**src/rtl/pwm_array.sv**
```systemverilog
// pwm_array -- multi-channel PWM generator sharing one prescaled counter.
//
// The counter runs edge-aligned (0..MAX, wrap) or centre-aligned
// (0..MAX, MAX-1..1, back to 0). The run-time mode selection is picked up
// at period start. Each channel's duty is written into a shadow register
// through a valid/ready port. Shadow values are copied into the active
// registers at each period boundary, and continuously while start is low.
//
// Ports:
//   clk       system clock, rising edge
//   rst       synchronous active-high reset
//   start     run enable; low holds the counter at 0 and forces outputs low
//   mode      0 = edge-aligned, 1 = centre-aligned (taken at period start)
//   prescale  counter advances once every prescale+1 clocks
//   wr_valid  duty write request
//   wr_ready  write accepted on wr_valid & wr_ready
//   wr_ch     target channel; indices >= STAGE are accepted and dropped
//   wr_duty   duty value
//   hsync     one-clock pulse in the first cycle of each period after a wrap
//   out       registered PWM outputs, out[i] = active[i] > count
//
// Optional build macro PWM_PHASE_STAGGER_EN: in edge mode, channel i
// compares against count + i*(2^DWIDTH/STAGE) (mod 2^DWIDTH), which spreads
// the channel edges across the period. Centre mode is unaffected.
module pwm_array #(
  parameter int unsigned DWIDTH     = 8,
  parameter int unsigned STAGE      = 8,
  parameter int unsigned PRESCALE_W = 8
) (
  input  logic                                          clk,
  input  logic                                          rst,
  input  logic                                          start,
  input  logic                                          mode,
  input  logic [PRESCALE_W-1:0]                         prescale,
  input  logic                                          wr_valid,
  output logic                                          wr_ready,
  input  logic [((STAGE > 1) ? $clog2(STAGE) : 1)-1:0]  wr_ch,
  input  logic [DWIDTH-1:0]                             wr_duty,
  output logic                                          hsync,
  output logic [STAGE-1:0]                              out
);

  localparam int unsigned CHW = (STAGE > 1) ? $clog2(STAGE) : 1;
  localparam logic [DWIDTH-1:0] MAX = '1;
`ifdef PWM_PHASE_STAGGER_EN
  localparam int unsigned STAGGER_STEP = (2 ** DWIDTH) / STAGE;
`endif

  typedef enum logic {
    DIR_UP   = 1'b0,
    DIR_DOWN = 1'b1
  } dir_e;

  typedef enum logic {
    MODE_EDGE   = 1'b0,
    MODE_CENTRE = 1'b1
  } mode_e;

  logic [DWIDTH-1:0]     count_q, count_d, count_step;
  logic [PRESCALE_W-1:0] presc_q, presc_d;
  logic [PRESCALE_W-1:0] presc_lim_q, presc_lim_d;
  dir_e                  dir_q, dir_d, dir_step;
  mode_e                 mode_q, mode_d;
  logic [DWIDTH-1:0]     shadow_q [STAGE];
  logic [DWIDTH-1:0]     shadow_d [STAGE];
  logic [DWIDTH-1:0]     active_q [STAGE];
  logic [DWIDTH-1:0]     active_d [STAGE];
  logic [STAGE-1:0]      out_q, out_d;
  logic                  hsync_q, hsync_d;
  logic                  ready_q, ready_d;
  logic                  tick;
  logic                  wrap_pending;
  logic                  wr_fire;

  // Tick, next count value and the wrap-pending qualifier.
  // The prescale reload value is latched at each reload so that a
  // mid-count change of prescale only affects the next prescaler cycle.
  always_comb begin
    tick       = start & (presc_q == presc_lim_q);
    count_step = count_q + DWIDTH'(1);
    dir_step   = dir_q;
    if (mode_q == MODE_CENTRE) begin
      if (dir_q == DIR_DOWN) begin
        count_step = count_q - DWIDTH'(1);
      end else if (count_q == MAX) begin
        count_step = MAX - DWIDTH'(1);
        dir_step   = DIR_DOWN;
      end
    end
    wrap_pending = tick & (count_step == '0);
    wr_ready     = ready_q & ~wrap_pending;
    wr_fire      = wr_valid & wr_ready;
  end

  always_comb begin
    count_d     = count_q;
    presc_d     = presc_q;
    presc_lim_d = presc_lim_q;
    dir_d       = dir_q;
    mode_d      = mode_q;
    hsync_d     = wrap_pending;
    ready_d     = 1'b1;
    for (int unsigned i = 0; i < STAGE; i++) begin
      shadow_d[i] = shadow_q[i];
      active_d[i] = active_q[i];
      if (wr_fire && (wr_ch == CHW'(i))) begin
        shadow_d[i] = wr_duty;
      end
    end

    if (!start) begin
      // Idle: counter parked at period start, active duties and mode
      // follow the shadow state every cycle.
      count_d     = '0;
      presc_d     = '0;
      presc_lim_d = prescale;
      dir_d       = DIR_UP;
      mode_d      = mode_e'(mode);
      for (int unsigned i = 0; i < STAGE; i++) begin
        active_d[i] = shadow_q[i];
      end
    end else begin
      if (tick) begin
        presc_d     = '0;
        presc_lim_d = prescale;
      end else begin
        presc_d = presc_q + PRESCALE_W'(1);
      end
      if (wrap_pending) begin
        count_d = '0;
        dir_d   = DIR_UP;
        mode_d  = mode_e'(mode);
        for (int unsigned i = 0; i < STAGE; i++) begin
          active_d[i] = shadow_q[i];
        end
      end else if (tick) begin
        count_d = count_step;
        dir_d   = dir_step;
      end
    end
  end

  // Per-channel comparators.
  always_comb begin
    logic [DWIDTH-1:0] cmp;
    out_d = '0;
    for (int unsigned i = 0; i < STAGE; i++) begin
      cmp = count_q;
`ifdef PWM_PHASE_STAGGER_EN
      if (mode_q == MODE_EDGE) begin
        cmp = count_q + DWIDTH'(i * STAGGER_STEP);
      end
`endif
      out_d[i] = start & (active_q[i] > cmp);
    end
  end

  always_ff @(posedge clk) begin
    if (rst) begin
      count_q     <= '0;
      presc_q     <= '0;
      presc_lim_q <= '0;
      dir_q       <= DIR_UP;
      mode_q      <= MODE_EDGE;
      out_q       <= '0;
      hsync_q     <= 1'b0;
      ready_q     <= 1'b0;
      for (int unsigned i = 0; i < STAGE; i++) begin
        shadow_q[i] <= '0;
        active_q[i] <= '0;
      end
    end else begin
      count_q     <= count_d;
      presc_q     <= presc_d;
      presc_lim_q <= presc_lim_d;
      dir_q       <= dir_d;
      mode_q      <= mode_d;
      out_q       <= out_d;
      hsync_q     <= hsync_d;
      ready_q     <= ready_d;
      for (int unsigned i = 0; i < STAGE; i++) begin
        shadow_q[i] <= shadow_d[i];
        active_q[i] <= active_d[i];
      end
    end
  end

  assign out   = out_q;
  assign hsync = hsync_q;

endmodule
```
**config.mk**
```make
export PLATFORM = ihp-sg13g2
export DESIGN_NAME = pwm_array
export DESIGN_NICKNAME = d
export VERILOG_FILES = /design/src/rtl/pwm_array.sv
export SDC_FILE = /design/constraint.sdc
export NUM_CORES = 1
export LEC_CHECK = 0
export ABC_CLOCK_PERIOD_IN_PS = 1700
export BUFFER_PORTS_ARGS = -buffer_cell sg13g2_buf_2
export CAP_MARGIN = 0
export CORE_MARGIN = 18
export CORE_UTILIZATION = 45
export CTS_BUF_LIST = sg13g2_buf_8
export DETAILED_ROUTE_END_ITERATION = 6
export GPL_ROUTABILITY_DRIVEN = 0
export GPL_TIMING_DRIVEN = 0
export PLACE_DENSITY = 0.68
export SETUP_SLACK_MARGIN = 0.4
export SYNTH_ARGS = -nofsm -noshare
export SYNTH_HDL_FRONTEND = slang
export SYNTH_SLANG_ARGS = --single-unit
export TNS_END_PERCENT = 10
```
**constraint.sdc**
```tcl
create_clock -name clk -period 1.7 [get_ports clk]
set_input_delay 0.085 -clock clk [delete_from_list [all_inputs] [get_ports clk]]
set_output_delay 0.085 -clock clk [all_outputs]
set_load 0.1 [all_outputs]
```
# Word-level counts from Yosys, hierarchy flattened
# Memories as Yosys holds them, arrays and structs flattened.
# Cells that the tools add are included.
# Widths: inputs -> output; s select.
[op_classes]
add_sub_neg = 3
order_cmp = 8
bitwise_logic = 30
n_mux = 38
n_reduce_logical = 13
eq_ne = 11
[ops]
columns = ["operator", "count"]
rows = [
  ["$mux 8", 29],
  ["$mux 64", 2],
  ["$gt 8x8->1", 8],
  ["$add 8x1->8 const B", 2],
  ["$or 1x1->1", 16],
  ["$and 1x1->1", 12],
  ["$eq 3x3->1 const B", 4],
  ["$eq 8x8->1", 1],
  ["$eq 8x8->1 const B", 1],
  ["$logic_and 1x1->1", 8],
  ["$logic_not 8->1", 1],
  ["$sub 8x1->8 const B", 1],
  ["$mux 1", 7],
  ["$eq 3x2->1 const B", 2],
  ["$reduce_or 3->1", 2],
  ["$ne 2x1->1 const B", 2],
  ["$eq 3x1->1 const B", 1],
  ["$logic_not 3->1", 1],
  ["$not 1->1", 2],
  ["$reduce_and 2->1", 1],
]
[word_totals]
word_cells = 113
input_bits = 24
ramBits = 128
ff_bits = 36
out_inout_bits = 10
n_memories = 2
[memory_table]
columns = ["name", "words", "width", "rd", "rd_clocked_by_memory_dff", "wr", "line_no", "source"]
rows = [
  ["active_q", 8, 8, 8, 0, 8, "66", "logic [DWIDTH-1:0] active_q [STAGE];"],
  ["shadow_q", 8, 8, 8, 0, 8, "64", "logic [DWIDTH-1:0] shadow_q [STAGE];"],
]

# Longest topological paths before layout
# Gate-level depths: netlist of run 1.
[logic_depth]
ltp_word = 12
mapped_depth = 11
mapped_depth_nobuf = 7

# Least setup slack after synthesis of run 1
# Ideal clock, no wire load.
[synth_path]
path_type = "reg-to-output"
start = "register count_q[3]"
end = "output port wr_ready"
setup_slack_ns = -0.045
t_arrival_ns = 1.660
required_time_ns = 1.615
path_stages_with_launch = 10
n_path_buf = 3
path_cell_list = "dfrbpq_1 > buf_8 > nand4_1 > buf_4 > or2_1 > a221oi_1 > a221oi_1 > and4_2 > buf_8 > nor2b_1"
[synth_via]
elab_chain_len = 8
elab_cells_between_ends = 10
cone_classes = "add/sub: 2; eq/ne: 1; mux: 3; bitwise: 3; reduce/logical: 1"
[synth_rtl]
columns = ["element", "line_no", "source"]
rows = [
  ["from (decl)", "59", "logic [DWIDTH-1:0] count_q, count_d, count_step;"],
  ["from (signal assigned)", "173", "count_q <= count_d;"],
  ["$add 8x1->8 or $eq 8x8->1 (tied branches)", "80, 85", ""],
  ["$mux 8", "85", "end else if (count_q == MAX) begin"],
  ["$mux 8", "83", "if (dir_q == DIR_DOWN) begin"],
  ["$mux 8 (*)", "82", "if (mode_q == MODE_CENTRE) begin"],
  ["$logic_not 8->1 (*)", "90", "wrap_pending = tick & (count_step == '0);"],
  ["$and 1x1->1 (*)", "90", ""],
  ["$not 1->1 (*)", "91", "wr_ready = ready_q & ~wrap_pending;"],
  ["$and 1x1->1 (*)", "91", ""],
  ["to (decl)", "36", "output logic wr_ready,"],
]
# Every way passes the cells marked *; elsewhere a longest branch is shown, timed or not.

# Final worst setup path of run 1
[layout_path]
start = "register count_q[0]"
end = "output port wr_ready"
# Same word-level chain as after synthesis.

==> results.txt, run 1 <==
- Num CTS Buffers: 49
- For this run, the post-layout net count is 1,288.
- Using the TritonRoute via totals, the vias-per-cell ratio works out to 5.72.
- Setup skew after layout: 0.00623 ns
- Timing would allow up to slightly above 500 MHz.
* Vias: around 7.2k
* Clock transition at the register clock pins on the worst setup and hold paths after CTS: 0.03 ns
- For this run, global-route usage on Metal2 was measured as 22.8%.
- Global routing consumed, on the Metal3 layer, 14.2% of the routing resources.
- The worst path uses 115% of the clock period.
* Data arrival, critical path: 1.86 ns
- Across all register-to-register paths, the minimum setup slack is -0.21 ns.
- Capturing element type of the critical path: primary output
* Number of global-route vias before repair: 7,342
* Total global routing overflow: 0
- Static Leakage: 1100 nW
- Pin count of the biggest net entering global routing: 17
* Max IR drop VDD: 7.35 mV
- Pins over their slew limit: 0
* Post-route setup slack: -0.249 ns
- In the final layout, the share of cells above drive strength 1 is 17.3%.
* Unrepaired setup endpoints after global routing: yes
- For this design the ratio of total power to cell area is between 400 and 500 nW/um^2.
- Metal4 Usage GRT: 0.226%
- Worst setup path startpoint: count_q[0]$_SDFFE_PP0P_
- In this run the worst path has a maximum fanout of 8.
* Wire length of the first global-routing pass: 53,300 um
- Number of buffers added to fix hold violations after cts: 0
- XOR/XNOR share of the synthesized area: approximately 1.8%
- Worst reg2reg startpoint: count_q[0]$_SDFFE_PP0P_
- In this run the horizontal extent of the chip is 229 um.
- The min-delay analysis places its worst path in the category in -> reg.
- Antenna viol nets, final: 0
- Area of the mapped netlist: 16,700 um^2
* Cell taking the most area after synthesis: sg13g2_dfrbpq_1
- Share of synthesized cell area in and, or, nand and nor gates: between 20% and 30%
- Routed wire length: 35,700 um
- Last element of the critical path: wr_ready
- Counting every instance in the synthesized netlist gives roughly 920.
- For this design the top-level I/O count stands at 34.
- Clock tree synthesis selected as its root buffer the cell sg13g2_buf_8.
* Pins over their fanout limit: 1
- Number of hold violations in the final report: 0
- The setup path with the least slack is of type reg -> out.
- Multiplexer area fraction after synthesis: approximately 15%
- Endpoint of the worst-slack reg-to-reg timing path: active_q[1][17]$_SDFFE_PP0P_
- Synthesized-area fraction occupied by ao, oa, aoi and oai cells: 4.99%
* Number of distinct library cells after synthesis: 36
- # Taps: 0
- After floorplanning, the core was divided into 50 placement rows.
- For this run, the register share of the synthesized area comes to 48.0%.
- After legalization and detailed placement, the total HPWL measured between 20,000 and 30,000 um.
- The detailed router finished its first iteration with 291 violations.
- Remaining max-slew budget at the tightest pin: 86.0%
- The repair_antennas step left the layout with diodes totalling 0.
* Average wire per cell in the routed design: 28.2 um
* Initial cell density of the core: 46.0%
- IO Port Bufs: 31
- In this run the deepest clock path goes through 3 buffers.
- The area growth from synthesis to layout is 27.4%.
- Final routed DRC violation total: 0
* Result of the run: finished, violations left
- Core Region: 36,400 um^2
- Avg Cell Area, Syn: 18.1 um^2
- The later pin in the worst-skew pair is clocked with a latency of 0.31 ns.
- The worst setup path is launched from a flop.
* Number of filler instances in the final layout: 1,872
* Initial antenna violation count: 0
- Among all flip-flop cells after synthesis, the most frequent one is sg13g2_dfrbpq_1.
- Warning count from the yosys run: 1
- Final setup violation count: about 140
- Least-Margin Pin Slew: approximately 0.35 ns
- The global routing stage identified its most utilized layer as Metal2.
- Maximum level of the CTS H-tree: 5
- The die covers 52,300 um^2.
- After synthesis, the largest family of logic cells by area is simple AND/OR/NAND/NOR gates.
* DIE HEIGHT: 229 um
* Dominant cells by area after synthesis: sg13g2_dfrbpq_1 (48%), sg13g2_mux2_1 (15%), sg13g2_nor2b_1 (8.6%)
- TritonCTS built the clock tree.
- Worst endpoint required time: 1.62 ns
* Synth top area share: 48.0%
* Utilization after layout: 58.6%
* Time the worst path needs with I/O delays and setup: between 1.5 and 2 ns
- Counting cells, the worst reg-to-reg path comes to 13.
- The final reports fail on max-fanout violations, negative setup slack.
* #FFs+latches synth: 164
- Final Hold Slack: 0.0465 ns
- Max-capacitance violation count: 0
- The first TritonRoute pass finished after 4 iterations.
- CTS sink count: 164
- Overall fraction of global-route tracks in use: 9.07%
-- critical path, stage by stage (launching register included) --
cell             delay [ns]
sg13g2_dfrbpq_2        0.18
sg13g2_buf_8           0.07
sg13g2_nand4_1         0.14
sg13g2_buf_4           0.13
sg13g2_o21ai_1         0.10
sg13g2_nand3_1         0.18
sg13g2_a221oi_1        0.20
sg13g2_and4_2          0.25
sg13g2_buf_8           0.10
sg13g2_buf_16          0.07
sg13g2_nor2b_2         0.03
sg13g2_buf_8           0.10
-- final cells by class --
class | instances | area (um^2) | share of cell area [%]
inverters | 23 | 132 | 0.622
plain buffers | 78 | 1270 | 5.97
tie cells | 164 | 1190 | 5.59
multi-input cells | 657 | 7620 | 35.8
clock inverters | 4 | 21.8 | 0.102
clock buffers | 49 | 1160 | 5.43
repair buffers | 127 | 1860 | 8.75
flip-flops and latches | 164 | 8050 | 37.8
-- power breakdown --
part | switching [mW] | total, mW | internal, mW
clock network | 1.17 | 3.28 | 2.11
registers | 0.0144 | 5.30 | 5.29
logic | 0.268 | 0.523 | 0.255
total | 1.45 | 9.11 | 7.66
-- cells in the final DEF (no fill, tap or decap), types with 2 or more instances in the layout --
master / instances
sg13g2_nand3b_1: 9
sg13g2_a21o_1: 3
sg13g2_or3_1: 5
sg13g2_tiehi: 164
sg13g2_buf_8: 83
sg13g2_buf_4: 13
sg13g2_nor2b_1: 152
sg13g2_xor2_1: 16
sg13g2_nand3_1: 24
sg13g2_nand2_1: 43
sg13g2_buf_16: 24
sg13g2_a21oi_1: 16
sg13g2_a22oi_1: 3
sg13g2_or2_1: 9
sg13g2_mux2_1: 138
sg13g2_buf_1: 88
sg13g2_buf_2: 46
sg13g2_nor4_1: 7
sg13g2_nor3_2: 9
sg13g2_nor2_2: 7
sg13g2_a21oi_2: 9
sg13g2_and2_1: 15
sg13g2_nand4_1: 10
sg13g2_a221oi_1: 17
sg13g2_nor2b_2: 8
sg13g2_and4_1: 5
sg13g2_dfrbpq_2: 8
sg13g2_nand2_2: 2
sg13g2_nor2_1: 47
sg13g2_xnor2_1: 5
sg13g2_nand2b_1: 40
sg13g2_dfrbpq_1: 156
sg13g2_inv_1: 25
sg13g2_nor3_1: 18
sg13g2_nor4_2: 5
sg13g2_o21ai_1: 32
-- synthesized netlist by cell type, types with 2 or more instances --
cell / number
sg13g2_a21o_1: 3
sg13g2_a21oi_1: 25
sg13g2_a221oi_1: 17
sg13g2_a22oi_1: 3
sg13g2_and2_1: 16
sg13g2_and4_1: 5
sg13g2_buf_1: 47
sg13g2_buf_16: 6
sg13g2_buf_2: 2
sg13g2_buf_4: 11
sg13g2_buf_8: 12
sg13g2_dfrbpq_1: 164
sg13g2_inv_1: 22
sg13g2_mux2_1: 138
sg13g2_nand2_1: 45
sg13g2_nand2b_1: 40
sg13g2_nand3_1: 24
sg13g2_nand3b_1: 9
sg13g2_nand4_1: 10
sg13g2_nor2_1: 50
sg13g2_nor2_2: 4
sg13g2_nor2b_1: 159
sg13g2_nor3_1: 22
sg13g2_nor3_2: 5
sg13g2_nor4_1: 8
sg13g2_nor4_2: 4
sg13g2_o21ai_1: 32
sg13g2_or2_1: 9
sg13g2_or3_1: 5
sg13g2_xnor2_1: 5
sg13g2_xor2_1: 16
-- per-stage QoR --
| step | instance area (um^2) | instances | setup WS (ns) | power (mW) | setup TNS [ns] |
|---|---|---|---|---|---|
| after floorplan | 17900 | 1086 | 0.199 | 5.65 | 0 |
| final | 21300 | 1266 | -0.249 | 9.11 | -20.98 |
| after detailed placement | 18600 | 1167 | -1.10 | 5.78 | -89.33 |
| after global routing | 21300 | 1266 | -0.337 | 9.35 | -30.80 |
| after global placement | 18200 | 1117 | -0.0672 | 5.76 | -1.34 |
| after CTS | 20800 | 1251 | -0.159 | 9.11 | -7.99 |
-- cell families after synthesis --
group / Yosys count
compound gates: 80
buf+inv: 101
other cells: 1
mux: 138
simple gates: 418
flops: 164
xor+xnor: 21
-- worst min path at each step --
stage | from | end | slack (ns) | cells past startpoint
6_report | prescale[7] | presc_lim_q[7]$_SDFFE_PP0P_ | 0.05 | 3
3_3_place_gp | presc_q[7]$_SDFF_PP0_ | presc_q[7]$_SDFF_PP0_ | 0.34 | 2
2_1_floorplan | mode | mode_q$_SDFFE_PP0P_ | 0.28 | 2
5_1_grt | prescale[4] | presc_lim_q[4]$_SDFFE_PP0P_ | 0.01 | 3
4_1_cts | prescale[7] | presc_lim_q[7]$_SDFFE_PP0P_ | 0.03 | 3
3_5_place_dp | presc_q[7]$_SDFF_PP0_ | presc_q[7]$_SDFF_PP0_ | 0.33 | 2
-- per-layer routing --
metal	up-vias	wire (um)
Metal1	3766	-
Metal2	3246	19100
Metal3	227	15200
Metal4	3	1400
Metal5	-	23
-- state kept, by name, indices dropped and copies added (netlist names) --
signal,cells
active_q,64
shadow_q,64
count_q,8
out,8
presc_lim_q,8
presc_q,8
dir_q,1
hsync,1
mode_q,1
ready_q,1
-- timing repair --
action / CTS / global route
pin swaps: 26 / 49
setup endpoints to repair: 162 / 156
gates resized for setup: 131 / 52
setup buffers: 31 / 15
No activity file was read; power rests on OpenSTA's default activity.
==> run 2: changes to the inputs <==
- ABC_CLOCK_PERIOD_IN_PS: 1700 -> 1600
- CAP_MARGIN: 0 -> not set
- CTS_CLUSTER_DIAMETER: not set -> 30
- PLACE_DENSITY: 0.68 -> 0.7
- clock period: 1.7 -> 1.6 ns (I/O delays scaled with it)
==> results.txt, run 2 (synthesized netlist as in run 1, its figures left out) <==
- Antenna Diode Count: 0 (unchanged)
* Vias: 7,329 (+1.2%)
* Number of filler instances in the final layout: 1,865 (-0.37%)
- The largest individual stage delay along the critical path comes from the cell sg13g2_and4_2.
* Antenna viol nets, final: 0 (unchanged)
* HP Class: in -> reg
- Max-capacitance violation count: 0 (unchanged)
- Width of the die: 229 um (unchanged)
* Clock share of power: 36.1% (about the same)
* Final setup violation count: 139 (+0.72%)
- Total I/O pin count: 34 (unchanged)
- The minimum setup slack among reg-to-reg paths came to -0.30 ns (-0.09 ns).
- The worst hold path begins at prescale[0].
- The initial DRC count was 484 (+66%).
- The path with the worst hold slack has its endpoint at presc_lim_q[0]$_SDFFE_PP0P_.
* Final Hold Slack: 0.0337 ns (-0.0128 ns)
* Logic gate share of total power: 5.7% (about the same)
- Die area: 52,300 um^2 (unchanged)
- Maximum fanout encountered on the critical timing path: 8 (unchanged)
* Num CTS Buffers: 49 (unchanged)
- The number of port buffers came to 31 (unchanged).
* Wire length of the first global-routing pass: 52,100 um (-2.2%)
* Via density per instance: 5.81 (+1.6%)
- Endpoint of the worst-slack reg-to-reg timing path: shadow_q[1][5]$_SDFFE_PP0P_
- Result of the run: finished, violations left
* Switching share of power: 16.0% (+0.11 points)
- The share of final-layout standard cells stronger than drive strength 1 is 16.2% (-1.1 points).
- From synthesis to final layout, the design area changed by 27.1%.
- Switching power total: 1.55 mW (+7.1%)
- The routed design could run at a clock period as short as around 1.9 ns.
* DIE HEIGHT: 229 um (unchanged)
* Number of hold violations in the final report: 0 (unchanged)
- Pin count of the biggest net entering global routing: 17 (unchanged)
* CTS sink count: 164 (unchanged)
- The worst endpoint data arrival time came to 2.09 ns (+0.23 ns).
* Kind of cell adding the most delay to the critical path: buffers and inverters
- The critical path in this run is classified as reg -> reg.
- Setup repair after global routing could not meet its margin everywhere.
- Of the available clock period, the critical path in the final layout requires 119%.
- The number of max-slew violations in the final report came to 0 (unchanged).
- Minimum setup slack after placement: -1.19 ns (-0.0895 ns)
- Metal4 WL post-DR: 1720 um (+23%)
- The worst IR drop on VDD was 9.21 mV (+25%).
- Post-layout instance count excluding filler cells: 1,261 (-0.39%)
- The worst setup path is launched from a flop.
- The largest stage delay on the critical path is 0.23 ns (-0.02 ns).
- Most used cells in the layout excluding fill and tap cells: sg13g2_tiehi (164), sg13g2_dfrbpq_1 (158), sg13g2_nor2b_1 (155)
- The hold buffer count at CTS came to 0 (unchanged).
- Crit path top cell by count: sg13g2_buf_8
- The via count of the first global-routing pass is 7,236 (-1.4%).
- Cell-by-cell trace of the critical path: buf_8 > buf_16 > nand3_1 > buf_2 > buf_1 > nand3b_1 > nand3_1 > a221oi_1 > and4_2 > buf_8 > buf_16 > buf_2 > buf_8 > nor2_2 > buf_8 > mux2_1
- In the final layout, the registers with the most flip-flops are active_q: 64 flops, shadow_q: 64 flops.
- Nets: 1,283 (-0.39%)
- Placed instance count: 1,167 (unchanged)
- Worst endpoint required time: 1.78 ns (+0.16 ns)
* Static Leakage: 1110 nW (+0.35%)
- Router iterations before antenna repair: 5 (+1)
- Clk root buf: sg13g2_buf_8
- The total routed wirelength was 35,200 um (-1.5%).
- The worst hold path cell count is 3 (unchanged).
* Core Region: 36,400 um^2 (unchanged)
- Maximum level of the CTS H-tree: 5 (unchanged)
- Leaving out fill and tap cells, the most frequent cell in the layout is sg13g2_tiehi.
- Worst setup path startpoint: count_q[4]$_SDFFE_PP0P_
* Number of buffers and inverters on the critical path: 9 (+4)
- Clock transition at the register clock pins on the worst setup and hold paths after CTS: 0.03 ns (about the same)
- TritonCTS clock tree: done
- The DRC violation count after routing came to 0 (unchanged).
- The total congestion overflow after global routing came to 0 (unchanged).
- The number of max-fanout violations in the final report is 1 (unchanged).
* Remaining max-slew budget at the tightest pin: 85.1% (-0.85 points)
- The average wire length per cell after detail routing is 27.9 um (-1.1%).
* # Taps: 0 (unchanged)
- The count of standard-cell rows was 50 (unchanged).
- The total power density per cell area is 456 nW/um^2 (+6.6%).
- The starting density of the core was 46.0% (unchanged).
* HPWL after detailed placement: 25,300 um (+0.52%)
- The worst setup path is captured at a flop.
- Clock insertion delay at the later pin of the skew report: 0.31 ns (about the same)
* Post-route setup slack: -0.304 ns (-0.0555 ns)
- Maximum clock insertion buffer count: 3 (unchanged)
* Violated checks: max-fanout violations, negative setup slack
- Based on the critical path, the design can be clocked at up to 525 MHz.
- Worst reg2reg startpoint: count_q[4]$_SDFFE_PP0P_
- The sequential power share was 58.1% (about the same).
- The initial antenna violation count was 0 (unchanged).
- Metal3 wire length: 14,900 um (-1.7%)
- The depth of the worst register-to-register path was 16 (+3).
- Setup skew after layout: 0.00694 ns (+0.000705 ns)
- Overall fraction of global-route tracks in use: 8.91% (-0.16 points)
- Wire length on Metal2: 18,500 um (-3.3%)
- Least-Margin Pin Slew: 0.373 ns (+0.0214 ns)
- Internal power contribution: 8.14 mW (+6.2%)
[run 2: cell count changes in the layout (fill, tap and decap cells not counted), moves of 3 or more]
cell / delta
sg13g2_nor2b_2: -3
sg13g2_buf_8: +4
sg13g2_a21oi_1: +4
sg13g2_buf_4: -5
sg13g2_nor2b_1: +3
sg13g2_buf_2: -3
sg13g2_a21oi_2: -4
[run 2: per-layer routing]
layer   up-vias  part of all wire [%]  GRT usage (%)
Metal4        8                   4.9          0.493
Metal3      242                    42           13.8
Metal1     3771                     -              -
Metal2     3308                    53           22.3
Metal5        -                  0.14              0
[run 2: stage by stage]
stage | TNS [ns] | cell area (um^2) | utilization, % | power (mW)
6_report | -29.64 | 21300 | 58.4 | 9.69
5_1_grt | -40.35 | 21300 | 58.4 | 9.93
4_1_cts | -24.81 | 20700 | 57.0 | 9.69
3_5_place_dp | -102.50 | 18600 | 51.0 | 6.14
3_3_place_gp | -11.09 | 18200 | 50.0 | 6.11
2_1_floorplan | 0 | 17900 | - | 6.00
[run 2: worst min-delay path, stage by stage]
cell	delay (ns)
sg13g2_buf_2	0.06
sg13g2_mux2_1	0.10
sg13g2_and2_1	0.07
[run 2: final cells by class]
cell class / instances / area (um^2) / area share, %
Clock buffer: 49 / 1160 / 5.44
Inverter: 23 / 127 / 0.598
Clock inverter: 4 / 21.8 / 0.102
Timing Repair Buffer: 122 / 1850 / 8.69
Multi-Input combinational cell: 657 / 7590 / 35.7
Buffer: 78 / 1280 / 6.00
Sequential cell: 164 / 8050 / 37.9
Tie cell: 164 / 1190 / 5.60
[run 2: how the worst max path moves through the flow]
stage                                   endpoint  slack, ns  cells after the start
detailed placement  active_q[0][16]$_SDFFE_PP0P_      -1.19                     13
floorplan           active_q[0][11]$_SDFFE_PP0P_        0.1                     11
global placement    shadow_q[1][22]$_SDFFE_PP0P_      -0.15                     11
global route                            wr_ready      -0.39                     11
CTS                                     wr_ready      -0.30                     11
finish               shadow_q[1][5]$_SDFFE_PP0P_      -0.30                     16
[run 2: power by group through the flow]
stage          clock [mW]  sequential [mW]  combinational [mW]
6_report             3.50             5.63               0.555
5_1_grt              3.70             5.63               0.596
4_1_cts              3.52             5.63               0.530
3_5_place_dp            0             5.68               0.460
3_3_place_gp            0             5.68               0.433
2_1_floorplan           0             5.68               0.319
[run 2: repair_timing]
action / CTS / global route
setup buffers: 25 / 16
hold endpoints to repair: 0 / 0
setup endpoints to repair: 164 / 164
pin swaps: 24 / 32
resized for setup: 120 / 44
==> run 3: changes to the inputs <==
--- a/config.mk
+++ b/config.mk
@@ -17,4 +17,5 @@
 export PLACE_DENSITY = 0.7
 export SETUP_SLACK_MARGIN = 0.4
+export SLEW_MARGIN = 30
 export SYNTH_ARGS = -nofsm -noshare
 export SYNTH_HDL_FRONTEND = slang
==> constraint.sdc (replaced) <==
create_clock -name clk -period 1.6 [get_ports clk]
set_input_delay 0.16 -clock clk [delete_from_list [all_inputs] [get_ports clk]]
set_output_delay 0.16 -clock clk [all_outputs]
set_load 0.1 [all_outputs]
==> results.txt, run 3 (synthesized netlist as in run 1, its figures left out) <==
- Largest registers: active_q: 64 flops, shadow_q: 64 flops
- Pin count of the biggest net entering global routing: 17 (unchanged)
* Nets: 1,289 (+0.47%)
* Total I/O pin count: 34 (unchanged)
* Final routed DRC violation total: 0 (unchanged)
* Wire length of the first global-routing pass: 53,800 um (+3.2%)
- The number of levels the H-tree was split into is 5 (unchanged).
* HP Class: in -> reg
- Violated checks: max-fanout violations, negative setup slack
- Clock insertion delay at the later pin of the skew report: 0.31 ns (about the same)
* Initial cell density of the core: 46.0% (unchanged)
* Number of DRC violations after detailed-routing iteration 0: 494 (+2.1%)
* # Taps: 0 (unchanged)
- Minimum setup slack after placement: -1.17 ns (+0.0207 ns)
* Data arrival, critical path: 2.39 ns (+0.30 ns)
- The run finished, with violations left.
* Pins over their slew limit: 0 (unchanged)
- TritonCTS clock tree: done
- Remaining max-slew budget at the tightest pin: 84.8% (-0.35 points)
- Proportion of power drawn by flip-flops and latches: 58.2% (about the same)
- Post-route setup slack: -0.603 ns (-0.298 ns)
- Static Leakage: 1100 nW (about the same)
* Max IR drop VDD: 6.56 mV (-29%)
- The share of final-layout standard cells stronger than drive strength 1 is 17.3% (+1.1 points).
- The critical path in this run is classified as reg -> reg.
- The instance area after placement was 18,600 um^2 (unchanged).
- Highest attainable clock frequency: 454 MHz (-14%)
* Clock transition at the register clock pins on the worst setup and hold paths after CTS: 0.03 ns (about the same)
- The transition time at the pin with the least slew margin is 0.382 ns (+0.00884 ns).
- Via density per instance: 5.82 (+0.14%)
- The data required time at the worst endpoint came to 1.79 ns (about the same).
- The total routed wirelength is 36,000 um (+2.3%).
- Switching power total: 1.55 mW (-0.23%)
- Utilization after layout: 58.3% (-0.095 points)
- IO Port Bufs: 31 (unchanged)
- The total congestion overflow after global routing is 0 (unchanged).
- The maximum count of clock buffers along a single path was 3 (unchanged).
* Antenna viol nets, final: 0 (unchanged)
* Switching share of power: 16.0% (-0.017 points)
* # rows: 50 (unchanged)
- Router iterations before antenna repair: 4 (-1)
- Most used cells in the layout excluding fill and tap cells: sg13g2_tiehi (164), sg13g2_dfrbpq_1 (160), sg13g2_nor2b_1 (153)
- The worst clock skew was 0.00823 ns (+0.00129 ns).
- Post-route standard cell area excluding fillers: 21,200 um^2 (-0.16%)
- DIE HEIGHT: 229 um (unchanged)
- Setup total negative slack: -49.26 ns (-19.62 ns)
- The number of buffers created by CTS was 49 (unchanged).
- The top fanout value on the critical path was 5 (-3).
* Internal power contribution: 8.13 mW (-0.11%)
- Core Region: 36,400 um^2 (unchanged)
- The worst hold slack across all endpoints was 0.118 ns (+0.0845 ns).
* Logic gate share of total power: 5.7% (about the same)
- The initial antenna violation count came to 0 (unchanged).
* Clock share of power: 36.1% (about the same)
- Cell Pwr Density: 456 nW/um^2 (about the same)
* Number of hold violations in the final report: 0 (unchanged)
- The final-report setup violation count came to 140 (+0.72%).
- Die area: 52,300 um^2 (unchanged)
* Pins over their fanout limit: 1 (unchanged)
* Post-route clock period utilization: 138% (+19 points)
- The HPWL after detailed placement came to 25,300 um (about the same).
- The max-capacitance violation count was 0 (unchanged).
- The number of sinks on the clock net was 164 (unchanged).
- The total of fill cells in the finished design was 1,878 (+0.70%).
* Width of the die: 229 um (unchanged)
* Time the worst path needs with I/O delays and setup: 2.20 ns (+0.298 ns)
- The overall routing resource usage was 9.11% (+0.19 points).
- Vias: 7,374 (+0.61%)
* Leading cell type in the layout, fill and taps excluded: sg13g2_tiehi
* Average wire per cell in the routed design: 28.4 um (+1.8%)
- From synthesis to final layout, the design area changed by 26.9%.
* Number of buffers added to fix hold violations after cts: 0 (unchanged)
* Clk root buf: sg13g2_buf_8
* Number of global-route vias before repair: 7,340 (+1.4%)
- The number of antenna repair diodes is 0 (unchanged).
* Unrepaired setup endpoints after global routing: yes
- STA classifies the critical path endpoint as a flop.
- STA classifies the critical path startpoint as a flop.
## run 3: changes by cell type in the layout (fill, tap and decap cells not counted), sizes merged
cell,previous run,this run
buf,249,255
## run 3: power by group through the flow
stage / logic (mW) / registers, mW / clock network (mW)
after floorplan: 0.318 / 5.68 / 0
after detailed placement: 0.463 / 5.68 / 0
after CTS: 0.528 / 5.63 / 3.52
after global placement: 0.433 / 5.68 / 0
final: 0.551 / 5.63 / 3.49
after global routing: 0.592 / 5.63 / 3.70
## run 3: critical path, stage by stage, from the launching register on
cell and delay (ns):
sg13g2_dfrbpq_2 0.19, sg13g2_buf_8 0.08, sg13g2_nand4_1 0.11, sg13g2_buf_4 0.10, sg13g2_o21ai_1 0.10, sg13g2_nand3_1 0.16
sg13g2_buf_1 0.10, sg13g2_buf_1 0.06, sg13g2_buf_1 0.06, sg13g2_buf_2 0.07, sg13g2_buf_1 0.06, sg13g2_buf_1 0.06
sg13g2_buf_1 0.07, sg13g2_buf_2 0.09, sg13g2_buf_1 0.08, sg13g2_buf_1 0.07, sg13g2_buf_1 0.06, sg13g2_buf_2 0.07
sg13g2_buf_2 0.07, sg13g2_buf_2 0.07, sg13g2_and2_2 0.09, sg13g2_nor3_2 0.08, sg13g2_and4_1 0.16
## run 3: stage by stage
stage               instances  power (mW)
floorplan                1086        6.00
global placement         1117        6.11
detailed placement       1167        6.14
CTS                      1255        9.68
global route             1267        9.93
finish                   1267        9.68
## run 3: metal layers
metal / vias up / GRT usage, % / wire, um / part of all wire (%)
Metal1: 3784 / - / - / -
Metal2: 3313 / 23.1 / 19000 / 53
Metal3: 271 / 14.1 / 15100 / 42
Metal4: 6 / 0.217 / 1880 / 5.2
Metal5: - / 0 / 22 / 0.061
## run 3: worst paths after layout
check	startpoint	endpoint	slack [ns]	cells past startpoint
worst max register to register	count_q[0]$_SDFFE_PP0P_	hsync$_SDFF_PP0_	-0.60	22
worst min-delay path	prescale[4]	presc_lim_q[4]$_SDFFE_PP0P_	0.12	3
worst max-delay path	count_q[0]$_SDFFE_PP0P_	hsync$_SDFF_PP0_	-0.60	22
worst min register to register	presc_q[1]$_SDFF_PP0_	presc_q[1]$_SDFF_PP0_	0.34	2
## run 3: cell type report
class	instances	area, um^2	area share (%)
Sequential cell	164	8040	37.9
Timing Repair Buffer	128	1770	8.33
Buffer	78	1280	6.03
Multi-Input combinational cell	657	7630	36.0
Inverter	23	134	0.633
Tie cell	164	1190	5.61
Clock inverter	4	21.8	0.103
Clock buffer	49	1160	5.45
## run 3: timing repair
item / 4_1_cts / 5_1_grt
gates resized for setup: 116 / 57
pin swaps: 34 / 30
setup buffers: 35 / 12
endpoints found under the setup margin: 164 / 162
